===== src/rtl/fetch_stage.sv =====
// rtl/fetch_stage.sv - instruction-fetch stage: PC owner, icache request, fetch->decode latch
//
// Purpose:
//   Holds the program counter, issues instruction reads to the icache, applies
//   redirects from the branch/prediction unit and writes the fetch->decode latch.
//
// Ports:
//   CLK, nRST          clock (rising edge) and asynchronous active-low reset
//   stall              hold PC and fd latch
//   halt               HALT decoded; stop fetching
//   misc_npc_en        override next PC with misc_npc on a hit
//   misc_npc           redirect / predicted target
//   cancel_fetch       word currently being fetched is wrong-path
//   squash             instruction in the fd latch is wrong-path
//   branch_taken       prediction for the current PC
//   ihit, imemload     icache response
//   imemREN, imemaddr  icache request
//   npc_default        pc + 4, fed back to the branch unit
//   fd_*               fetch->decode latch contents

module fetch_stage #(
  parameter logic [31:0] RESET_PC = 32'h0000_0000
) (
  input  logic        CLK,
  input  logic        nRST,
  input  logic        stall,
  input  logic        halt,
  input  logic        misc_npc_en,
  input  logic [31:0] misc_npc,
  input  logic        cancel_fetch,
  input  logic        squash,
  input  logic        branch_taken,
  input  logic        ihit,
  input  logic [31:0] imemload,
  output logic        imemREN,
  output logic [31:0] imemaddr,
  output logic [31:0] npc_default,
  output logic        fd_valid,
  output logic [31:0] fd_instruction,
  output logic [31:0] fd_instr_npc,
  output logic        fd_branch_taken
);

  typedef enum logic [1:0] {
    S_FETCH         = 2'd0,
    S_REDIRECT_WAIT = 2'd1,
    S_HALTED        = 2'd2
  } state_t;

  state_t      r_state;
  logic [31:0] r_pc;
  logic [31:0] r_pend_npc;
  logic        r_fd_valid;
  logic [31:0] r_fd_instruction;
  logic [31:0] r_fd_instr_npc;
  logic        r_fd_branch_taken;

  state_t      w_state_next;
  logic [31:0] w_pc_next;
  logic [31:0] w_pend_next;
  logic [31:0] w_pc_plus4;
  logic        w_fd_load;
  logic        w_fd_clear;

  assign w_pc_plus4 = r_pc + 32'd4;

  always_comb begin
    w_state_next = r_state;
    w_pc_next    = r_pc;
    w_pend_next  = r_pend_npc;
    w_fd_load    = 1'b0;
    w_fd_clear   = 1'b0;
    case (r_state)
      S_FETCH: begin
        if (halt && !squash) begin
          w_state_next = S_HALTED;
          w_fd_clear   = 1'b1;
        end else if (cancel_fetch && ihit) begin
          w_pc_next  = misc_npc;
          w_fd_clear = !stall;
        end else if (cancel_fetch) begin
          // The icache cannot abort the outstanding read, so park the target
          // and keep imemaddr stable until the hit arrives.
          w_pend_next  = misc_npc;
          w_state_next = S_REDIRECT_WAIT;
          w_fd_clear   = !stall;
        end else if (ihit && !stall) begin
          w_fd_load = 1'b1;
          w_pc_next = misc_npc_en ? misc_npc : w_pc_plus4;
        end
      end
      S_REDIRECT_WAIT: begin
        // halt is ignored here: anything decoded now is wrong-path.
        w_fd_clear = !stall;
        if (cancel_fetch) begin
          w_pend_next = misc_npc;
        end
        if (ihit) begin
          // The returned word belongs to the cancelled path and is dropped.
          w_pc_next    = cancel_fetch ? misc_npc : r_pend_npc;
          w_state_next = S_FETCH;
        end
      end
      S_HALTED: begin
        w_fd_clear = 1'b1;
      end
      default: begin
        w_state_next = S_FETCH;
        w_fd_clear   = 1'b1;
      end
    endcase
  end

  always_ff @(posedge CLK or negedge nRST) begin
    if (!nRST) begin
      r_state    <= S_FETCH;
      r_pc       <= RESET_PC;
      r_pend_npc <= 32'd0;
    end else begin
      r_state    <= w_state_next;
      r_pc       <= w_pc_next;
      r_pend_npc <= w_pend_next;
    end
  end

  // squash wins over every other fd rule, including stall.
  always_ff @(posedge CLK or negedge nRST) begin
    if (!nRST) begin
      r_fd_valid        <= 1'b0;
      r_fd_instruction  <= 32'd0;
      r_fd_instr_npc    <= 32'd0;
      r_fd_branch_taken <= 1'b0;
    end else if (squash || w_fd_clear) begin
      r_fd_valid        <= 1'b0;
      r_fd_instruction  <= 32'd0;
      r_fd_instr_npc    <= 32'd0;
      r_fd_branch_taken <= 1'b0;
    end else if (w_fd_load) begin
      r_fd_valid        <= 1'b1;
      r_fd_instruction  <= imemload;
      r_fd_instr_npc    <= w_pc_plus4;
      r_fd_branch_taken <= branch_taken;
    end
  end

  assign imemREN         = (r_state != S_HALTED);
  assign imemaddr        = r_pc;
  assign npc_default     = w_pc_plus4;
  assign fd_valid        = r_fd_valid;
  assign fd_instruction  = r_fd_instruction;
  assign fd_instr_npc    = r_fd_instr_npc;
  assign fd_branch_taken = r_fd_branch_taken;

endmodule


===== config.mk =====
export PLATFORM = ihp-sg13g2
export DESIGN_NAME = fetch_stage
export DESIGN_NICKNAME = d
export VERILOG_FILES = /design/src/rtl/fetch_stage.sv
export SDC_FILE = /design/constraint.sdc
export NUM_CORES = 1
export LEC_CHECK = 0
export BUFFER_PORTS_ARGS = -buffer_cell sg13g2_buf_1
export CORE_ASPECT_RATIO = 2
export CORE_MARGIN = 20
export CORE_UTILIZATION = 30
export CTS_CLUSTER_DIAMETER = 30
export CTS_CLUSTER_SIZE = 6
export DETAILED_ROUTE_END_ITERATION = 6
export PLACE_DENSITY = 0.63
export SKIP_CTS_REPAIR_TIMING = 1
export SYNTH_ARGS = -nofsm -noshare
export SYNTH_HDL_FRONTEND = slang
export SYNTH_SLANG_ARGS = --single-unit
export TNS_END_PERCENT = 1

===== constraint.sdc =====
create_clock -name CLK -period 1.3 [get_ports CLK]
set_input_delay 0.13 -clock CLK [delete_from_list [all_inputs] [get_ports CLK]]
set_output_delay 0.13 -clock CLK [all_outputs]
set_load 0.03 [all_outputs]

== Word level (Yosys, flattened, before mapping) ==
Index checks and enable logic that the tools add are counted.
Widths: inputs -> output; s select.
Storage, ports and cells
  logic and storage cells: 64
  register bits: 132
Operators by class
  mux-type cells: 33
  bitwise operators: 1
  reductions and logical operators: 12
  equality and inequality tests: 10
  add/sub/neg operators: 1
Operators by type and width (count)
  $mux 32: 13
  $pmux 32 s2: 2
  $add 32x3->32 const B: 1
  $mux 1: 12
  $ne 3x3->1 const B: 4
  $mux 2: 4
  $ne 2x2->1 const B: 4
  $pmux 2 s3: 1
  $reduce_and 5->1: 1
  $reduce_and 4->1: 1
  $reduce_bool 2->1: 2
  $logic_and 1x1->1: 3
  $reduce_and 3->1: 1
  $eq 2x1->1 const B: 1
  $eq 2x2->1 const B: 1
  $logic_not 1->1: 2
  $logic_not 2->1: 1
  $pmux 1 s2: 1
  $logic_or 1x1->1: 1
  $not 1->1: 1

== Logic depth before layout (Yosys ltp) ==
Gate-level depths: netlist (run 1).
  word-level depth: 9
  mapped depth: 8
  depth with buffers taken out: 5

== Least setup slack after synthesis (run 1) ==
Ideal clock, no wire load.
  path kind: register to output
  start point: register r_pc[2], in the netlist imemaddr[2]
  end point: output npc_default[28]
  slack: -0.153 ns
  data required time: 1.170 ns
  cell stages (with the launch flop): 8
  arrival: 1.323 ns
  cells stage by stage: dfrbpq_1 -> buf_16 -> and4_1 -> buf_8 -> nand4_1 -> nor4_2 -> xnor2_1 -> inv_1
On the way
  word-level cells in the longest chain between the ends: 1
Ends and longest elaborated chain
  start: declaration: RTL line 51  | logic [31:0] r_pc;
  start signal: assignment: RTL line 121  | r_pc <= w_pc_next;
  $add 32x3->32: RTL line 65  | assign w_pc_plus4 = r_pc + 32'd4;
  end: declaration: RTL line 37  | output logic [31:0] npc_default,
No other way between the ends.

== Worst setup path in the final report (run 1) ==
  start point: register r_pc[21], in the netlist imemaddr[21]
  end point: output npc_default[31]
Same word-level chain as after synthesis.

==> results.yml, run 1 <==
outcome:
  run_status: "finished, violations left"
  failed_checks: "max-fanout violations, negative setup slack"
sta:
  fmaxAchievable_mhz: 632.9
  report.final.slew_viol_count: 0
  worst_slack_ns: -0.2800
  finalWorstPathRequiredPeriod_ns: 1.580
  worst_slew_margin_rel_pct: 89.05
  fanout_violations: 1
  grt_setup_unrepaired: "true"
  tns_ns: -4.701
  tightestPinTransition_ns: 0.2747
  finalHoldViolCount: 0
  fin_hold_ws_ns: 0.02124
  finalSetupViolCount: 27
  clock_tree_skew_after_final_layout_ns: 0.008596
  finalCritPeriodShare_pct: 121.5
yosys:
  synth.top_cells.by_area: "sg13g2_dfrbpq_1 (54%), sg13g2_mux2_1 (5.9%), sg13g2_a22oi_1 (4.8%)"
  synth_cell_type_count: 34
  synthesis.instances: 671
  synth_warnings: 1
  ys_ff_latch: 132
  synthesis.area_mm2: 0.01197
  synth.avg_cell_area_um2: 17.84
  yosys.area.top_type_share_pct: 54.02
  yosysTopAreaCell: "sg13g2_dfrbpq_1"
  post_synthesis_net_count: 744
  ys_seq_area_share_pct: 54.02
clock_tree:
  worst_skew_pair.late_latency_ns: 0.29
  clockRootBuffer: "sg13g2_buf_16"
  maximum_clock_path_buffer_count: 3
  cts_num_sinks: 132
  tritoncts: "built"
  tritoncts.num_buffers: 49
  cts_max_level: 5
  clk_transition_reported_paths_ns: 0.02
global_route:
  gr-total-overflow: 0
  grt_pass1_wl_um: 49740
  number_of_antenna_violations_at_the_first_check_in_global_routing: 0
  grt_max_degree: 17
  first_global_vias: 6497
  global_route_usage_over_all_layers_pct: 7.861
setup_path:
  critical_path.max_fanout: 3
  critical_path_required_ns: 1.17
  crit_arrival_ns: 1.45
  start_kind: "register"
  worst_setup_path_end_kind: "primary output"
  timing_worst_setup_path_type: "reg2out"
pwr:
  total_switching_power_mw: 4.508
  power_leakage_nw: 1507
  seq_power_share_pct: 39.0
  comb_power_share_pct: 20.7
  ir_drop_mv: 20.73
  netSwitchingFraction_pct: 24.83
  power_report.internal_total_mw: 13.65
  p_per_area_mw_per_mm2: 1045
  clock_power_share_pct: 40.3
  totalPowerFinal_mw: 18.16
drt:
  via_per_inst: 6.008
  detail_route.wl_per_cell_um: 32.00
  metal3_wirelength_um: 14260
  first_pass_iters: 5
  metal4_routed_wirelength_um: 1365
  wl_um: 34470
  drc_errors: 0
  metal2_length_um: 18840
  dr_total_vias: 6471
  drt_iter0_drc: 398
  postRouteAntennaNets: 0
placed_design:
  place.gp.congestion: 0.5835
  place_inst: 1000
  worst_setup_timing_slack_at_the_placement_stage_ns: -0.03219
  buffer_ports.inserted: 203
  post-dp-hpwl_um: 27950
  placed_cell_area_mm2: 0.01455
cells_and_area:
  layout-drive-gt1-share_pct: 16.53
  num-fill-cells: 2345
  area_growth_synth_to_finish_pct: 45.10
  final_net_count: 1146
  antenna-diode-count: 0
  fin_area_mm2: 0.01737
  post_layout_nonfiller_instances: 1077
  final_core_utilization_pct: 44.16
die:
  initial_utilization_pct: 30.44
  tapCellCount: 0
  die_h_um: 322.5
  fp.coreArea_mm2: 0.03934
  fp.dieArea_mm2: 0.05846
  die_width_um: 181.3
  placementRows: 74
  io_pins: 204
min_path:
  hp-class: "in2reg"
flow_run:
  maxCapViolCount: 0
## flip-flops by register name, indices dropped and copies added (netlist names)
| name | flops |
|---|---|
| fd_branch_taken | 1 |
| fd_instr_npc | 32 |
| imemaddr | 32 |
| fd_valid | 1 |
| r_pend_npc | 32 |
| r_state | 2 |
| fd_instruction | 32 |
## area by class of cell
class	count	area (um^2)	share of cell area, %
Clock buffer	51	2237	12.88
Clock inverter	4	21.77	0.1253
Inverter	78	435.5	2.507
Multi-Input combinational cell	410	4576	26.34
Sequential cell	132	6496	37.39
Timing Repair Buffer	402	3607	20.76
## critical path: stages (launching register included)
cell and delay [ns]:
sg13g2_dfrbpq_1 0.19, sg13g2_nand4_1 0.17, sg13g2_or4_1 0.22, sg13g2_nor4_2 0.25, sg13g2_xnor2_1 0.17, sg13g2_inv_1 0.05
sg13g2_buf_2 0.11
## Yosys cell counts, drive strengths merged
library cell	number
nand3	17
nor4	12
nand2b	9
a221oi	20
nand3b	8
a21o	6
and4	7
a21oi	30
nor3	8
or2	5
nand4	12
xor2	9
buf	51
nand2	66
or4	1
xnor2	19
and2	9
o21ai	48
mux2	39
dfrbpq	132
nor2b	5
or3	5
inv	78
nor2	19
and3	3
a22oi	53
## metal layers
layer   share of wire (%)  global-route usage [%]  up-vias
Metal1                  -                       -     3252
Metal2                 55                   21.43     3014
Metal3                 41                   11.21      203
Metal4                4.0                 0.04656        2
Metal5              0.012                       0        -
## path summary, 6_finish.rpt
| check | from | slack (ns) | cells after the start | endpoint |
|---|---|---|---|---|
| max in group asynchronous | nRST | 0.64 | 3 | fd_instruction[3] |
| setup reg to reg | imemaddr[11] | -0.04 | 7 | imemaddr[28] |
| setup / recovery | imemaddr[21] | -0.28 | 6 | npc_default[31] |
| hold / removal | imemload[5] | 0.02 | 3 | fd_instruction[5] |
| hold reg to reg | fd_instr_npc[15] | 0.28 | 2 | fd_instr_npc[15] |
| min in group asynchronous | nRST | 0.35 | 2 | r_pend_npc[11] |
## power groups by stage
stage / Clock [mW] / Sequential, mW / Combinational, mW
final: 7.32 / 7.08 / 3.76
after detailed placement: 0 / 7.10 / 3.52
after floorplan: 0 / 7.48 / 1.75
after global placement: 0 / 7.07 / 3.50
after global routing: 7.54 / 7.16 / 4.07
after CTS: 7.35 / 7.06 / 3.54
## logic make-up after synthesis
family	share of synthesized area, %
AOI/OAI and AO/OA	13.78
xor gates and xnor gates	3.395
buffers and inverters	8.336
DFF	54.02
muxes	5.911
and+or+nand+nor	14.57
## cell usage in the layout, fill, tap and decap left out, drive strengths merged
cell type	count
and4	7
and2	9
a21o	6
inv	82
nand2	66
dfrbpq	132
and3	3
a22oi	53
buf	440
or2	5
xnor2	19
nand3b	8
or4	1
nor4	12
nand2b	9
nor2	19
xor2	9
nor3	8
a21oi	30
a221oi	20
nand4	12
nor2b	5
or3	5
nand3	17
mux2	39
dlygate4sd3	13
o21ai	48
(Power assumes the default switching activity.)
==> run 2: changes to the inputs <==
--- a/config.mk
+++ b/config.mk
@@ -9,3 +9,2 @@
 export CORE_ASPECT_RATIO = 2
-export CORE_MARGIN = 20
 export CORE_UTILIZATION = 30
@@ -16,2 +15,3 @@
 export SKIP_CTS_REPAIR_TIMING = 1
+export SKIP_LAST_GASP = 1
 export SYNTH_ARGS = -nofsm -noshare
--- a/constraint.sdc
+++ b/constraint.sdc
@@ -3,2 +3,2 @@
 set_output_delay 0.13 -clock CLK [all_outputs]
-set_load 0.03 [all_outputs]
+set_load 0.01 [all_outputs]
==> run 2 against run 1 <==
The run still ends with max-fanout violations, negative setup slack unresolved. Non-clock buffer count grew 15. Core utilization barely moved. Fmax decreased by 0.11%. Combinational power shrank 27%. Highest routed layer unchanged. Final area about the same. Clock skew grew 0.0038 ns. Sequential cell count did not move. Die area decreased by 4.3%.
==> results.yml, run 2 (synthesis gave the netlist of run 1 again) <==
pwr:
  netSwitchingFraction_pct: 22.01
  power_report.internal_total_mw: 13.36
  ir_drop_mv: 25.51
  clock_power_share_pct: 42.6
  total_switching_power_mw: 3.770
  seq_power_share_pct: 41.3
  comb_power_share_pct: 16.1
  power_leakage_nw: 1504
  p_per_area_mw_per_mm2: 985.3
die:
  tapCellCount: 0
  fp.coreArea_mm2: 0.03934
  die_width_um: 176.3
  die_h_um: 317.5
  placementRows: 74
  io_pins: 204
  fp.dieArea_mm2: 0.05597
  initial_utilization_pct: 30.44
cells_and_area:
  final_core_utilization_pct: 44.19
  post_layout_nonfiller_instances: 1090
  fin_area_mm2: 0.01739
  final_net_count: 1161
  layout-drive-gt1-share_pct: 11.38
  area_growth_synth_to_finish_pct: 45.20
  top_library_cells_by_usage_in_the_layout_fill_and_taps_aside: "sg13g2_buf_1 (327), sg13g2_dfrbpq_1 (129), sg13g2_inv_1 (82), sg13g2_nand2_1 (66), sg13g2_a22oi_1 (53)"
  layout_commonest_cell: "sg13g2_buf_1"
  antenna-diode-count: 0
sta:
  clock_tree_skew_after_final_layout_ns: 0.01244
  worst_slack_ns: -0.2817
  finalHoldViolCount: 0
  fin_hold_ws_ns: 0.03070
  worst_slew_margin_rel_pct: 86.09
  fmaxAchievable_mhz: 632.2
  grt_setup_unrepaired: "true"
  report.final.slew_viol_count: 0
  fanout_violations: 1
  finalCritPeriodShare_pct: 121.7
  finalWorstPathRequiredPeriod_ns: 1.582
  tightestPinTransition_ns: 0.3489
  finalSetupViolCount: 41
clock_tree:
  tritoncts.num_buffers: 49
  worst_skew_pair.late_latency_ns: 0.29
  clockRootBuffer: "sg13g2_buf_16"
  maximum_clock_path_buffer_count: 3
  tritoncts: "built"
  cts_num_sinks: 132
  cts_max_level: 5
  clk_transition_reported_paths_ns: 0.02
min_path:
  hp-class: "in2reg"
  hold_path_startpoint: "imemload[28]"
placed_design:
  buffer_ports.inserted: 203
  post-dp-hpwl_um: 27160
  place.gp.congestion: 0.4906
  place_inst: 995
  placed_cell_area_mm2: 0.01450
global_route:
  first_global_vias: 6484
  global_route_usage_over_all_layers_pct: 7.917
  number_of_antenna_violations_at_the_first_check_in_global_routing: 0
  grt_pass1_wl_um: 49130
  gr-total-overflow: 0
  grt_max_degree: 17
setup_path:
  start_kind: "register"
  critical_path_required_ns: 1.17
  worstPathCellList: "nand4_1 > or4_1 > nor4_2 > buf_2 > xnor2_1 > inv_1 > buf_1"
  worst_setup_path_end_kind: "primary output"
  critical_path.max_fanout: 4
  crit-reg2reg-launch: "r_state[1]"
  critical-path-max-stage-delay_ns: 0.23
  crit_start: "imemaddr[18]"
  crit_arrival_ns: 1.45
  timing_worst_setup_path_type: "reg2out"
  critical-path-slowest-cell: "sg13g2_or4_1"
drt:
  postRouteAntennaNets: 0
  dr_total_vias: 6437
  drt_iter0_drc: 338
  wl_um: 33660
  detail_route.wl_per_cell_um: 30.88
  via_per_inst: 5.906
  first_pass_iters: 5
  drc_errors: 0
flow_run:
  maxCapViolCount: 0
outcome:
  run_status: "finished, violations left"
  failed_checks: "max-fanout violations, negative setup slack"
[run 2: changes by cell type in the layout (fill, tap and decap cells not counted), moves of 11 or more]
cell,change
sg13g2_buf_1,+22
sg13g2_buf_2,-12
sg13g2_buf_4,-11
sg13g2_dfrbpq_1,+13
sg13g2_dfrbpq_2,-13
sg13g2_dlygate4sd3_1,+19
[run 2: layer usage]
metal / global-route usage, % / part of all wire (%) / vias up / wire [um]
Metal1: - / - / 3278 / -
Metal2: 20.43 / 54 / 2984 / 18110
Metal3: 11.76 / 42 / 171 / 14220
Metal4: 0.3459 / 3.9 / 4 / 1305
Metal5: 0 / 0.053 / - / 18
[run 2: metrics by stage]
| stage | power, mW | setup TNS, ns | worst slack (ns) |
|---|---|---|---|
| 2_1_floorplan | 8.556 | -0.005796 | -0.005796 |
| 3_3_place_gp | 9.772 | -0.2651 | -0.04357 |
| 3_5_place_dp | 9.800 | -1.127 | -0.1335 |
| 4_1_cts | 17.12 | -8.134 | -0.3850 |
| 5_1_grt | 17.78 | -18.40 | -0.4041 |
| 6_report | 17.13 | -5.695 | -0.2817 |
[run 2: path summary, 6_finish.rpt]
path	endpoint	slack, ns	cells after the start
setup / recovery	npc_default[31]	-0.28	7
hold / removal	fd_instruction[28]	0.03	3
setup reg to reg	fd_branch_taken	-0.11	9
hold reg to reg	fd_instr_npc[2]	0.28	2
max in group asynchronous	fd_instr_npc[29]	0.55	3
min in group asynchronous	r_pend_npc[20]	0.41	2
[run 2: final cells by class]
| type | count | area (um^2) |
|---|---|---|
| multi-input cells | 410 | 4540 |
| repair buffers | 417 | 3705 |
| fillers | 2352 | 21950 |
| flip-flops and latches | 132 | 6472 |
| clock buffers | 49 | 2223 |
| clock inverters | 4 | 21.77 |
| inverters | 78 | 424.6 |
[run 2: worst max-delay path: cells and delay by family, from the launching register on]
family                 cells  cell delay (ns)
buffers and inverters      3             0.26
flip-flops                 1             0.20
XOR/XNOR                   1             0.09
AND/OR/NAND/NOR            3             0.60
[run 2: power groups by stage]
stage	logic (mW)	registers, mW	clock network (mW)
final	2.76	7.08	7.29
after global routing	3.08	7.15	7.55
after CTS	2.71	7.08	7.33
after detailed placement	2.70	7.10	0
after global placement	2.69	7.08	0
after floorplan	1.41	7.15	0
